$ cat config.mk
export PLATFORM = ihp-sg13g2
export DESIGN_NAME = artec_dma_axi_wr
export DESIGN_NICKNAME = d
export VERILOG_FILES = /design/src/rtl/artec_dma_axi_wr.sv
export SDC_FILE = /design/constraint.sdc
export NUM_CORES = 1
export LEC_CHECK = 0
export BUFFER_PORTS_ARGS = -buffer_cell sg13g2_buf_4
export CAP_MARGIN = 20
export CORE_AREA = 30 30 146 149
export DETAILED_ROUTE_END_ITERATION = 7
export DIE_AREA = 0 0 176 179
export PLACE_DENSITY = 0.95
export SLEW_MARGIN = 40
export SYNTH_ARGS = -nofsm -noshare
export SYNTH_HDL_FRONTEND = slang
export SYNTH_SLANG_ARGS = --single-unit
$ cat constraint.sdc
create_clock -name clk -period 2.29 [get_ports clk]
set_input_delay 0.229 -clock clk [delete_from_list [all_inputs] [get_ports clk]]
set_output_delay 0.229 -clock clk [all_outputs]
set_load 0.02 [all_outputs]
$ cat src/rtl/artec_dma_axi_wr.sv
// artec_dma_axi_wr
//   Turns arbiter write tasks (channel idx, address, beat count) plus a data
//   stream into AXI4 INCR write bursts, and reports each burst's B response
//   back to the originating channel in issue order.
//
// Ports
//   clk, rstn, clear               : single clock, async active-low reset,
//                                    synchronous clear (AXI side quiescent)
//   task_valid/ready/idx/addr/num  : task stream, num==0 means 256 beats
//   data_valid/ready, data         : write data stream
//   aw*                            : AXI4 write-address channel
//   w*                             : AXI4 write-data channel
//   b*                             : AXI4 write-response channel
//   done_valid/ready/idx/err       : per-burst completion report
module artec_dma_axi_wr #(
  parameter int CH_NUM    = 4,
  parameter int CH_NUM_L  = 2,
  parameter int DW        = 64,
  parameter int AW        = 32,
  parameter int MAX_OUTST = 4
) (
  input  logic                clk,
  input  logic                rstn,
  input  logic                clear,
  input  logic                task_valid,
  output logic                task_ready,
  input  logic [CH_NUM_L-1:0] task_idx,
  input  logic [AW-1:0]       task_addr,
  input  logic [7:0]          task_num,
  input  logic                data_valid,
  output logic                data_ready,
  input  logic [DW-1:0]       data,
  output logic                awvalid,
  input  logic                awready,
  output logic [AW-1:0]       awaddr,
  output logic [7:0]          awlen,
  output logic [2:0]          awsize,
  output logic [1:0]          awburst,
  output logic                wvalid,
  input  logic                wready,
  output logic [DW-1:0]       wdata,
  output logic [DW/8-1:0]     wstrb,
  output logic                wlast,
  input  logic                bvalid,
  output logic                bready,
  input  logic [1:0]          bresp,
  output logic                done_valid,
  input  logic                done_ready,
  output logic [CH_NUM_L-1:0] done_idx,
  output logic                done_err
);

  localparam int SZ = $clog2(DW/8);
  localparam int CW = $clog2(MAX_OUTST+1);
  localparam int PW = (MAX_OUTST > 1) ? $clog2(MAX_OUTST) : 1;

  if (CH_NUM_L != $clog2(CH_NUM)) begin : g_bad_idx_width
    $error("CH_NUM_L must equal clog2(CH_NUM)");
  end

  typedef enum logic [1:0] {IDLE, ADDR, DATA} state_e;

  state_e              state_q, state_d;
  logic [AW-1:0]       addr_q;
  logic [7:0]          len_q;
  logic [7:0]          beat_q;
  logic [CW-1:0]       outst_q;
  logic [PW-1:0]       wr_ptr_q, rd_ptr_q;
  logic [CH_NUM_L-1:0] fifo_q [MAX_OUTST];
  logic                done_valid_q;
  logic [CH_NUM_L-1:0] done_idx_q;
  logic                done_err_q;

  logic task_hs, aw_hs, w_hs, b_hs, bready_int;

  function automatic logic [PW-1:0] ptr_inc(input logic [PW-1:0] p);
    return (p == PW'(MAX_OUTST-1)) ? '0 : p + 1'b1;
  endfunction

  // rstn gates the task side so nothing is accepted while in reset.
  assign task_ready = rstn && (state_q == IDLE) && (outst_q < CW'(MAX_OUTST)) && !clear;
  assign task_hs    = task_valid && task_ready;

  assign awvalid = (state_q == ADDR);
  assign awaddr  = addr_q;
  assign awlen   = len_q;
  assign awsize  = 3'(SZ);
  assign awburst = 2'b01;
  assign aw_hs   = awvalid && awready;

  assign wvalid     = (state_q == DATA) && data_valid;
  assign data_ready = (state_q == DATA) && wready;
  assign wdata      = data & {DW{rstn}};
  assign wstrb      = '1;
  assign wlast      = (state_q == DATA) && (beat_q == len_q);
  assign w_hs       = wvalid && wready;

  // Stray B with nothing outstanding is never accepted; during reset the
  // port idles high.
  assign bready_int = (outst_q != '0) && (!done_valid_q || done_ready);
  assign bready     = !rstn || bready_int;
  assign b_hs       = bvalid && bready_int && !clear;

  assign done_valid = done_valid_q;
  assign done_idx   = done_idx_q;
  assign done_err   = done_err_q;

  always_comb begin
    state_d = state_q;
    if (clear) begin
      state_d = IDLE;
    end else begin
      case (state_q)
        IDLE:    if (task_hs)       state_d = ADDR;
        ADDR:    if (aw_hs)         state_d = DATA;
        DATA:    if (w_hs && wlast) state_d = IDLE;
        default:                    state_d = IDLE;
      endcase
    end
  end

  always_ff @(posedge clk or negedge rstn) begin
    if (!rstn) begin
      state_q      <= IDLE;
      addr_q       <= '0;
      len_q        <= '0;
      beat_q       <= '0;
      outst_q      <= '0;
      wr_ptr_q     <= '0;
      rd_ptr_q     <= '0;
      done_valid_q <= 1'b0;
      done_idx_q   <= '0;
      done_err_q   <= 1'b0;
      for (int i = 0; i < MAX_OUTST; i++) fifo_q[i] <= '0;
    end else begin
      state_q <= state_d;
      if (task_hs) begin
        addr_q <= task_addr;
        len_q  <= task_num - 8'd1;  // 0 wraps to 255 -> 256 beats
      end
      if (clear) begin
        outst_q      <= '0;
        beat_q       <= '0;
        wr_ptr_q     <= '0;
        rd_ptr_q     <= '0;
        done_valid_q <= 1'b0;
      end else begin
        if (aw_hs)     beat_q <= '0;
        else if (w_hs) beat_q <= beat_q + 8'd1;

        case ({task_hs, b_hs})
          2'b10:   outst_q <= outst_q + 1'b1;
          2'b01:   outst_q <= outst_q - 1'b1;
          default: ;
        endcase

        // Index FIFO keeps B responses matched to channels in issue order.
        if (task_hs) begin
          fifo_q[wr_ptr_q] <= task_idx;
          wr_ptr_q         <= ptr_inc(wr_ptr_q);
        end

        if (b_hs) begin
          rd_ptr_q     <= ptr_inc(rd_ptr_q);
          done_valid_q <= 1'b1;
          done_idx_q   <= fifo_q[rd_ptr_q];
          done_err_q   <= (bresp != 2'b00);
        end else if (done_ready) begin
          done_valid_q <= 1'b0;
        end
      end
    end
  end

endmodule

# == Word level (Yosys, flattened, before mapping) ==
# Index checks and enable logic that the tools add are counted.
# classes
bitwise_logic,4
n_lt_le_gt_ge,4
n_addsub,6
mux,25
reduce_logical,30
n_eq_ne,10
# ops
op,n
64-bit AND,1
2-bit 2-to-1 mux,13
8-bit 2-to-1 mux,3
1-bit logical AND,14
3-bit nonzero test,4
8-bit by 1-bit adder with 8-bit output (second input constant),1
8-bit bitwise mux,1
2-bit equality test (second input constant),4
8-bit equality test,1
8-bit by 1-bit subtractor with 8-bit output (second input constant),1
3-bit >= comparator (second input constant),2
3-bit by 2-bit != test with 1-bit output (second input constant),2
2-bit inverter with 3-bit output,2
2-bit case mux with 3 select lines,1
3-bit case mux with 2 select lines,1
2-bit nonzero test,3
2-bit by 1-bit adder with 2-bit output (second input constant),2
2-bit binary-select mux with 2-bit select,1
2-bit demux with 2-bit select,1
2-bit by 1-bit equality test with 1-bit output (second input constant),2
2-bit AND reduction,2
3-bit by 1-bit adder with 3-bit output (second input constant),1
1-bit logical NOT,3
3-bit by 1-bit < comparator with 1-bit output (second input constant),1
9 further kinds,12
# word_totals
reg_bits,69
input_bits,117
output_inout_bits,127

# == Depth between registers and ports, before layout ==
# Gate-level depths: netlist of the first run.
# logic_depth
depth_word,8
depth_mapped,6

# == Worst setup path before layout of the first run ==
# No wires, ideal clock.
# synth_path
path_kind,register to register
from,"register len_q[5], in the netlist awlen[5]"
to,register state_q[1]
t_arrival_ns,0.965
path_buffers,0
t_required_ns,2.142
path_stages_with_launch,5
slack_ns,1.177
cell_sequence,dfrbpq_1 > xnor2_1 > nand3_1 > nor4_1 > a221oi_1
# synth_between
elab_chain_len,5
# synth_rtl
item,line_no,text
"start, declared",65,logic [7:0] len_q;
"start signal, assigned",139,len_q <= task_num - 8'd1;
8-bit equality test,95,assign wlast = (state_q == DATA) && (beat_q == len_q);
1-bit logical AND,95,
via wlast,43,"output logic wlast,"
1-bit logical AND,116,DATA: if (w_hs && wlast) state_d = IDLE;
3-bit by 2-bit != test with 1-bit output (no source line),--,
3-bit AND reduction (no source line),--,
"end signal, assigned",136,state_q <= state_d;
"end, declared",63,"state_e state_q, state_d;"
# The timed path passes the listed nets, and every way through them passes these cells.
# A chain may end at the register's enable or synchronous reset.

# == Worst setup path in the final report of the first run ==
# layout_path
from,register state_q[1]
to,output port wlast
# layout_between
elab_chain_len,2
# layout_rtl
item,line_no
2-bit equality test,95
1-bit logical AND,95
"end, declared",43
# Every way passes these cells.

==> summary.txt, run 1 <==
Status
  • Run status: finished, violations left
  • Failing checks: fanout limit

Min path
  • Min-delay worst type: in2reg
  • Hold Path Depth: 2

Timing
  • Maximum clock frequency: 0.623 GHz
  • Hold Violations, Final: 0
  • Worst Tran Pin Value: about 350 ps
  • Max-slew headroom: 85.9%
  • Layout Skew: 4.04 ps
  • RSZ-0062 raised after global routing: false
  • Setup TNS: 0 ps
  • Setup violators final: 0
  • Period utilization: 70.1%
  • Period minus WS final: roughly 1600 ps
  • Hold_ws: 70.6 ps
  • Slew Limit Fails: 0
  • Pins over their fanout limit: 1

Pwr
  • VDD IR-drop max: between 6000 and 7000 uV
  • Total power: 3.67 mW
  • Power per cell area: 358 mW/mm^2
  • Internal: around 2.9 mW
  • Cell leakage power: 316 nW
  • Flop pwr share: 53.7%
  • Net Switching: 0.790 mW
  • Switching Share: a little over a fifth
  • Comb power frac: ~23%
  • Clock share of power: 23.8%

Logic synthesis
  • Syn. warnings: 1
  • Leading area contributor after synthesis: dfrbpq_1
  • Combinational family with the most area after synthesis: simple AND/OR/NAND/NOR gates
  • Compound-cell area share of the yosys netlist: 2.75%
  • Ranking of synthesized cells by area: dfrbpq_1, mux2_1, and2_1, xnor2_1, buf_1
  • Mean Syn Cell Area: between 15 and 20 um^2
  • Cells after Synth: 335
  • Yosys reg bits: 69
  • Synth unique cells: 29
  • XOR/XNOR share of the synthesized area: 5.96%
  • Multiplexer share of the synthesized area: about 14%
  • Synth Cell Area: 0.00633 mm^2
  • Post-synth top flop: dfrbpq_1
  • Share of the synthesized area in the top cell type: between 50% and 60%
  • Sequential element share of the synthesized area: 53.4%
  • Post-synthesis simple-gate area fraction: between 10% and 20%

CTS
  • Clk Tree Root Cell: buf_4
  • CTS H-Tree Depth: 4
  • Worst-Skew Late Latency: 330 ps
  • Number of buffers created by CTS: 17
  • CTS tree: built
  • Post_cts resized: 0
  • Number of setup buffers added after CTS: 0
  • Hold-fix buffers, CTS: 0
  • Clk sinks: 69
  • Clock tree buffer depth: 2
  • Clock transition at path regs: roughly 30 ps

Drt
  • Final wirelength: 21600 um
  • Drt via density: about 5.4
  • Drt wl/cell: 35.2 um
  • DRC errors left: 0
  • Drt initial violations: about 190
  • Routed vias: 3304
  • Routed Antenna Nets: 0
  • First-pass iteration count of the detailed router: 4

Floorplan
  • Die area: 0.0315 mm^2
  • FP Rows: 31
  • Core Region: 0.0136 mm^2
  • Number of I/O pins: 244
  • Die Y-Extent: 179 um
  • Initial Utilization: 46.7%
  • Die X: 176 um
  • Tapcells: 0

Worst setup path
  • Worst EP required: approximately 2000 ps
  • CP max-delay cell: nor4_1
  • Worst endpoint data arrival time: approximately 1400 ps
  • Crit path cell chain: nor2b_1 > nand4_1 > nor4_1 > buf_4
  • Crit path buffers/inverters: 1
  • Worst r2r path cells: 7
  • Setup CP Type: reg2out
  • Crit Path Max Fanout: 7
  • Max stage delay on crit path: 260 ps
  • Crit path capture type: output pin
  • Worst setup SP type: flop
  • CP delay by family, top: simple AND/OR/NAND/NOR gates
  • Crit. path cell count: 4

Global routing
  • GR Overflow Total: 0
  • Initial antenna violation count: 0
  • First-pass GRT wire length: 29500 um
  • GRT Total Usage: 8.94%
  • Vias in the first global route: roughly 3400
  • Maximum number of pins on one net before global-route repair: 17

Placement
  • Post-Place Cell Area: 0.00982 mm^2
  • Post-DP HPWL: 19200 um
  • Port Buffer Count: between 200 and 250
  • GPL Wtd Cong: ~0.66

Final layout
  • Commonest non-fill, non-tap cell in the layout: buf_4
  • Final Util: 75.8%
  • Nets: 722
  • Most frequent cells in the layout: buf_4, dfrbpq_1, and2_1, mux2_1, buf_1
  • Diodes inserted: 0
  • Fin area: 0.0103 mm^2
  • FILL cells: 526
  • Area Overhead vs Synth: 62.3%
  • Share of post-route cells with drive strength above 1: between 40% and 50%

Run
  • Maximum Capacitance Violations: 0
==> worst reg2reg max path, delay by kind of cell, from the launching register on <==
family / cells / stage delay (ps)
DFF: 1 / 210
buffers and inverters: 4 / 620
and+or+nand+nor: 2 / 390
muxes: 1 / 160
==> logic make-up after synthesis <==
kind of cell,count (synthesis)
buffers and inverters,36
multiplexers,46
XOR/XNOR,26
other,2
AND/OR/NAND/NOR,138
flip-flops,69
AO/OA/AOI/OAI,18
==> stage by stage <==
stage / instances / worst slack [ps]
finish: 614 / 685
global route: 614 / 529
CTS: 614 / 679
detailed placement: 586 / 687
global placement: 584 / 778
floorplan: 346 / 1180
==> flip-flops by register name (all words and copies together), names as in the netlist <==
name        cells
done_valid      1
rd_ptr_q        2
done_err        1
done_idx        2
awaddr         32
fifo_q          8
wr_ptr_q        2
beat_q          8
outst_q         3
awlen           8
state_q         2
==> final timing paths <==
| check | startpoint | endpoint | slack, ps |
|---|---|---|---|
| setup / recovery | state_q[1] | wlast | 680 |
| hold / removal | clear | state_q[0] | 70 |
| setup reg to reg | state_q[0] | awaddr[11] | 790 |
| hold reg to reg | awlen[6] | awlen[6] | 310 |
| max in group asynchronous | rstn | awlen[7] | 1050 |
| min in group asynchronous | rstn | awaddr[0] | 460 |
==> cell usage after synthesis (6+ instances only) <==
master / instances
and2_1: 65
buf_1: 27
dfrbpq_1: 69
inv_1: 8
mux2_1: 44
nand2_1: 14
nand3_1: 6
nor2_1: 16
nor3_1: 6
nor4_1: 8
o21ai_1: 11
xnor2_1: 18
xor2_1: 8
==> metal layers <==
layer / global-route usage (%) / routed length (um) / up-vias
Metal3: 13.9 / 9410 / 55
Metal2: 22.9 / 11900 / 1534
Metal5: 0 / 0 / -
Metal4: 0 / 286 / 0
Metal1: - / - / 1715
==> power groups by stage <==
stage	registers (mW)	clock network [mW]	logic, mW
finish	1.97	0.874	0.827
global route	1.99	0.937	0.875
CTS	1.97	0.885	0.835
detailed placement	1.99	0	0.829
global placement	1.98	0	0.812
floorplan	2.06	0	0.248
==> final cells by class <==
class	count	area (um^2)	area share, %
Timing Repair Buffer	268	3620	35.2
Sequential cell	69	3380	32.9
Multi-Input combinational cell	228	2690	26.2
Clock buffer	17	392	3.81
Tie cell	13	94.3	0.918
Clock inverter	11	59.9	0.583
Inverter	8	43.5	0.424
No activity file was read; power rests on OpenSTA's default activity.
==> inputs of run 2 (changes only) <==
--- a/config.mk
+++ b/config.mk
@@ -5,12 +5,13 @@
 export SDC_FILE = /design/constraint.sdc
 export NUM_CORES = 1
 export LEC_CHECK = 0
+export ABC_AREA = 1
 export BUFFER_PORTS_ARGS = -buffer_cell sg13g2_buf_4
 export CAP_MARGIN = 20
-export CORE_AREA = 30 30 146 149
+export CORE_AREA = 30 30 160 163
 export DETAILED_ROUTE_END_ITERATION = 7
-export DIE_AREA = 0 0 176 179
-export PLACE_DENSITY = 0.95
+export DIE_AREA = 0 0 190 193
+export PLACE_DENSITY = 0.88
 export SLEW_MARGIN = 40
 export SYNTH_ARGS = -nofsm -noshare
 export SYNTH_HDL_FRONTEND = slang
==> constraint.sdc (replaced) <==
create_clock -name clk -period 1.3 [get_ports clk]
set_input_delay 0.13 -clock clk [delete_from_list [all_inputs] [get_ports clk]]
set_output_delay 0.13 -clock clk [all_outputs]
set_load 0.02 [all_outputs]
==> summary.txt, run 2 <==
Status
  • Failing checks: fanout limit
  • Run status: finished, violations left

Final layout
  • Final Util: 66.6% (-9.2 points)
  • Area Overhead vs Synth: 64.2%
  • Share of post-route cells with drive strength above 1: 35.9% (-4.6 points)
  • Diodes inserted: 0 (unchanged)
  • Nets: 890 (+23%)
  • Most frequent cells in the layout: buf_4, inv_1, nand2_1, dfrbpq_1, dlygate4sd3_1
  • Max FFs per register: 32 (unchanged)
  • Commonest non-fill, non-tap cell in the layout: buf_4

Drt
  • Routed Antenna Nets: 0 (unchanged)
  • Routed vias: 4241 (+28%)
  • Final wirelength: 25400 um (+18%)
  • Drt wl/cell: 32.5 um (-7.7%)
  • Drt initial violations: 289 (+51%)
  • First-pass iteration count of the detailed router: 5 (+1)
  • Drt via density: 5.42 (+0.78%)
  • DRC errors left: 0 (unchanged)

Timing
  • Setup TNS: 0 ps (unchanged)
  • Layout Skew: 6.44 ps (+2.39 ps)
  • Hold Violations, Final: 0 (unchanged)
  • Worst Tran Pin Value: 225 ps (-129 ps)
  • Setup violators final: 0 (unchanged)
  • Pins over their fanout limit: 1 (unchanged)
  • Slew Limit Fails: 0 (unchanged)
  • Max-slew headroom: 91.0% (+5.2 points)
  • Period utilization: 96.5%
  • Hold_ws: 16.0 ps (-54.7 ps)
  • RSZ-0062 raised after global routing: true
  • Maximum clock frequency: around 0.8 GHz
  • Period minus WS final: 1250 ps

Pwr
  • Power per cell area: 691 mW/mm^2 (+93%)
  • Total power: 7.88 mW (+110%)
  • VDD IR-drop max: 13500 uV (+120%)
  • Cell leakage power: 475 nW (+50%)

Floorplan
  • FP Rows: 35 (+13%)
  • Number of I/O pins: 244 (unchanged)
  • Die Y-Extent: 193 um (+7.8%)
  • Initial Utilization: 40.5% (-6.2 points)
  • Die area: 0.0367 mm^2 (+16%)
  • Die X: 190 um (+8.0%)
  • Core Region: 0.0171 mm^2 (+26%)
  • Tapcells: 0 (unchanged)

CTS
  • Clock tree buffer depth: 2 (unchanged)
  • Clock transition at path regs: 30 ps (about the same)
  • Worst-Skew Late Latency: 330 ps (about the same)
  • Number of buffers created by CTS: 17 (unchanged)
  • Clk sinks: 69 (unchanged)
  • Clk Tree Root Cell: buf_4
  • CTS tree: built
  • CTS H-Tree Depth: 4 (unchanged)

Placement
  • GPL Wtd Cong: 0.566 (-14%)
  • Post-DP HPWL: 21000 um (+9.1%)
  • Port Buffer Count: 230 (unchanged)

Global routing
  • Vias in the first global route: 4195 (+22%)
  • GR Overflow Total: 0 (unchanged)
  • First-pass GRT wire length: 35500 um (+21%)
  • Initial antenna violation count: 0 (unchanged)
  • GRT Total Usage: 9.13% (+0.19 points)
  • Maximum number of pins on one net before global-route repair: 17 (unchanged)

Logic synthesis
  • Syn. warnings: 1 (unchanged)
  • Post-synth top flop: dfrbpq_1
  • Ranking of synthesized cells by area: dfrbpq_1, nand2_1, mux2_1, inv_1, o21ai_1
  • Yosys reg bits: 69 (unchanged)
  • Leading area contributor after synthesis: dfrbpq_1
  • Top cells by count, synth: inv_1, nand2_1, dfrbpq_1
  • Top-count cell post-synth: inv_1
  • Sequential element share of the synthesized area: 48.6% (-4.8 points)
  • Synth Cell Area: 0.00695 mm^2 (+9.8%)
  • Share of the synthesized area in the top cell type: 48.6% (-4.8 points)
  • Cells after Synth: 469 (+40%)
  • Synth unique cells: 33 (+14%)
  • Mean Syn Cell Area: 14.8 um^2 (-22%)

Worst setup path
  • Max stage delay on crit path: 230 ps (-30 ps)
  • CP delay by family, top: simple AND/OR/NAND/NOR gates
  • Worst setup SP type: flop
  • Worst R2R Start: state_q[0]
  • Crit path buffers/inverters: 1 (unchanged)
  • Crit path cell chain: nor2_1 > nor4_2 > nand3_1 > nor3_2 > buf_4
  • Crit path capture type: output pin
  • Worst reg2reg setup slack: 80 ps (-710 ps)
  • Worst EP required: 1170 ps (-890 ps)
  • CP max-delay cell: dfrbpq_1
  • Setup CP Type: reg2out
  • Worst endpoint data arrival time: 1120 ps (-260 ps)
  • Crit path from: awlen[4]
  • Crit Path Max Fanout: 4 (-3)

Min path
  • Min-delay worst type: in2reg
  • Hold_sp: bresp[1]

Run
  • Maximum Capacitance Violations: 0 (unchanged)
## run 2: path summary, 6_finish.rpt
check                                   to  cells past startpoint
worst max-delay path                 wlast                      5
worst min-delay path              done_err                      3
worst max register to register   awaddr[7]                      7
worst min register to register   fifo_q[7]                      2
max in group asynchronous       awaddr[17]                      5
min in group asynchronous       awaddr[29]                      2
## run 2: worst reg2reg max path, delay by kind of cell (launching register included)
| kind | cells | stage delay (ps) |
|---|---|---|
| AND/OR/NAND/NOR | 3 | 370 |
| buffers and inverters | 3 | 330 |
| multiplexers | 1 | 210 |
| flip-flops | 1 | 190 |
## run 2: cells by family after synthesis
logic type	count (synthesis)	synth area share, %
AND/OR/NAND/NOR	186	21.9
buffers and inverters	128	13.0
flip-flops	69	48.6
AO/OA/AOI/OAI	41	5.48
multiplexers	34	8.88
XOR/XNOR	9	1.88
other	2	0.209
## run 2: timing repair
item / 4_1_cts / 5_1_grt
hold buffers: 33 / 2
endpoints found under the hold margin: 37 / 2
endpoints found under the setup margin: 1 / 17
setup buffers: 0 / 3
gates resized for setup: 2 / 7
pin swaps: 0 / 5
## run 2: power by group
part	internal (mW)	switching (mW)
logic	1.20	1.13
registers	3.67	0.306
clock network	0.952	0.620
## run 2: layout make-up
class	instances	area [um^2]
clock buffers	17	392
multi-input cells	270	2670
tie cells	13	94.3
fillers	800	5730
inverters	100	593
flip-flops and latches	69	3390
clock inverters	11	59.9
repair buffers	302	4220
## run 2: per-stage QoR
stage | instances | worst slack [ps] | area, um^2
3_3_place_gp | 716 | 119 | 10300
4_1_cts | 777 | 2.98 | 11300
6_report | 782 | 45.3 | 11400
2_1_floorplan | 480 | 194 | 7030
5_1_grt | 782 | -41.4 | 11400
3_5_place_dp | 716 | 31.6 | 10300
## run 2: routing by layer
metal	wire length [um]	vias up	track usage (%)	part of all wire [%]
Metal1	-	2085	-	-
Metal2	16300	1987	28.1	64
Metal3	7470	169	9.89	29
Metal4	1600	0	1.05	6.3
Metal5	0	-	0	0
==> inputs of run 3 (changes only) <==
--- a/config.mk
+++ b/config.mk
@@ -8,9 +8,10 @@
 export ABC_AREA = 1
 export BUFFER_PORTS_ARGS = -buffer_cell sg13g2_buf_4
 export CAP_MARGIN = 20
-export CORE_AREA = 30 30 160 163
+export CORE_AREA = 30 30 122 216
+export CTS_CLUSTER_DIAMETER = 40
 export DETAILED_ROUTE_END_ITERATION = 7
-export DIE_AREA = 0 0 190 193
+export DIE_AREA = 0 0 152 246
 export PLACE_DENSITY = 0.88
 export SLEW_MARGIN = 40
 export SYNTH_ARGS = -nofsm -noshare
==> summary.txt, run 3 (same netlist as run 2, synthesis figures left out) <==
Floorplan
  • Die X: 152 um (-20%)
  • Number of I/O pins: 244 (unchanged)
  • Tapcells: 0 (unchanged)
  • Die area: 0.0374 mm^2 (+2.0%)
  • FP Rows: 49 (+40%)
  • Initial Utilization: 40.9% (+0.39 points)
  • Core Region: 0.0170 mm^2 (-0.96%)
  • Die Y-Extent: 246 um (+27%)

Placement
  • Placed cell count: 714 (-0.28%)
  • GPL Wtd Cong: 0.636 (+12%)
  • Place WS: 89.3 ps (+57.7 ps)
  • Post-DP HPWL: 19300 um (-7.9%)
  • Port Buffer Count: 230 (unchanged)
  • Post-Place Cell Area: 0.0103 mm^2 (-0.11%)

Timing
  • Pins over their fanout limit: 1 (unchanged)
  • Hold_ws: 16.7 ps (+0.734 ps)
  • Hold Violations, Final: 0 (unchanged)
  • Slew Limit Fails: 0 (unchanged)
  • Maximum clock frequency: 0.798 GHz (+0.16%)
  • Period utilization: 96.4% (-0.15 points)
  • Worst Tran Pin Value: 237 ps (+11.7 ps)
  • Period minus WS final: 1250 ps (-1.99 ps)
  • Layout Skew: 6.49 ps (+0.0518 ps)
  • Max-slew headroom: 90.5% (-0.47 points)
  • Setup TNS: 0 ps (unchanged)
  • Worst Slack Setup Final: 47.3 ps (+1.99 ps)
  • RSZ-0062 raised after global routing: true
  • Setup violators final: 0 (unchanged)

Drt
  • Final wirelength: 22400 um (-12%)
  • Metal2 Wirelength: 10800 um (-34%)
  • Drt initial violations: 184 (-36%)
  • Drt via density: 5.17 (-4.6%)
  • Metal4 routed WL: 598 um (-63%)
  • Metal3 wire len: 11000 um (+47%)
  • DRC errors left: 0 (unchanged)
  • Routed Antenna Nets: 0 (unchanged)
  • First-pass iteration count of the detailed router: 4 (-1)
  • Routed vias: 3853 (-9.1%)
  • Drt wl/cell: 30.0 um (-7.5%)

Global routing
  • GRT Total Usage: 8.03% (-1.1 points)
  • Maximum number of pins on one net before global-route repair: 17 (unchanged)
  • First-pass GRT wire length: 32000 um (-10%)
  • Vias in the first global route: 3990 (-4.9%)
  • GR Overflow Total: 0 (unchanged)
  • Initial antenna violation count: 0 (unchanged)

CTS
  • Clk sinks: 69 (unchanged)
  • Number of buffers created by CTS: 17 (unchanged)
  • Clock tree buffer depth: 2 (unchanged)
  • CTS H-Tree Depth: 4 (unchanged)
  • CTS tree: built
  • Worst-Skew Late Latency: 290 ps (-40 ps)
  • Clk Tree Root Cell: buf_8
  • Clock transition at path regs: 30 ps (about the same)

Worst setup path
  • Crit path capture type: output pin
  • Setup CP Type: reg2out
  • Crit Path Max Fanout: 4 (unchanged)
  • Worst EP required: 1170 ps (about the same)
  • Worst endpoint data arrival time: 1120 ps (about the same)
  • Worst r2r path cells: 8 (+1)
  • Worst setup SP type: flop

Final layout
  • Share of post-route cells with drive strength above 1: 38.9% (+3.0 points)
  • Commonest non-fill, non-tap cell in the layout: buf_4
  • FILL cells: 803 (+0.38%)
  • Max FFs per register: 32 (unchanged)
  • Non-Filler Instances: 745 (-4.7%)
  • Diodes inserted: 0 (unchanged)
  • Fin area: 0.0112 mm^2 (-1.8%)
  • Nets: 853 (-4.2%)
  • Most frequent cells in the layout: buf_4, inv_1, nand2_1, dfrbpq_1, mux2_1
  • Area Overhead vs Synth: 61.3%

Pwr
  • Power per cell area: 784 mW/mm^2 (+14%)
  • Cell leakage power: 478 nW (+0.64%)
  • VDD IR-drop max: 13100 uV (-3.0%)

Status
  • Failing checks: fanout limit
  • Run status: finished, violations left

Run
  • Maximum Capacitance Violations: 0 (unchanged)

Min path
  • Min-delay worst type: in2reg
  • Hold Path Depth: 2 (-1)
run 3: power breakdown:
group	switching [mW]	total (mW)	internal [mW]
sequential	0.287	3.97	3.68
clock	0.736	2.60	1.86
combinational	1.07	2.23	1.15
run 3: routing by layer:
| metal | up-vias | share of wire, % | track usage (%) |
|---|---|---|---|
| Metal2 | 1747 | 48 | 18.3 |
| Metal3 | 99 | 49 | 14.1 |
| Metal1 | 2007 | - | - |
| Metal4 | 0 | 2.7 | 0.0963 |
| Metal5 | - | 0 | 0 |
run 3: worst paths after layout:
check | from | to | slack (ps)
hold reg to reg | rd_ptr_q[1] | rd_ptr_q[1] | 290
setup / recovery | awlen[4] | wlast | 50
setup reg to reg | state_q[1] | awaddr[7] | 130
hold / removal | task_num[0] | awlen[0] | 20
max in group asynchronous | rstn | awaddr[27] | 510
min in group asynchronous | rstn | state_q[1] | 260
run 3: area by class of cell:
type                    instances  area [um^2]  area share, %
clock buffers                  17          749           6.68
clock inverters                11         59.9          0.534
inverters                     100          599           5.34
multi-input cells             270         2680           23.9
flip-flops and latches         69         3390           30.3
tie cells                      13         94.3          0.842
repair buffers                265         3640           32.5
run 3: through the flow:
stage               util [%]  total power [mW]
global placement        60.8              6.11
finish                  66.0              8.79
floorplan                  -              4.93
global route            66.0              9.14
detailed placement      60.8              6.17
CTS                     65.7              8.81
run 3: what timing repair did:
action / CTS / global route
endpoints found under the hold margin: 1 / 0
gates resized for setup: 1 / 15
setup endpoints to repair: 1 / 6
pin swaps: 0 / 7
setup buffers: 0 / 2
hold buffers: 1 / 0
run 3: worst max-delay path, cell delays in order (launching register included):
cell and delay, ps:
dfrbpq_1 230, nor2_2 70, nor4_2 140, nand3_1 140, nor3_2 120, buf_4 130
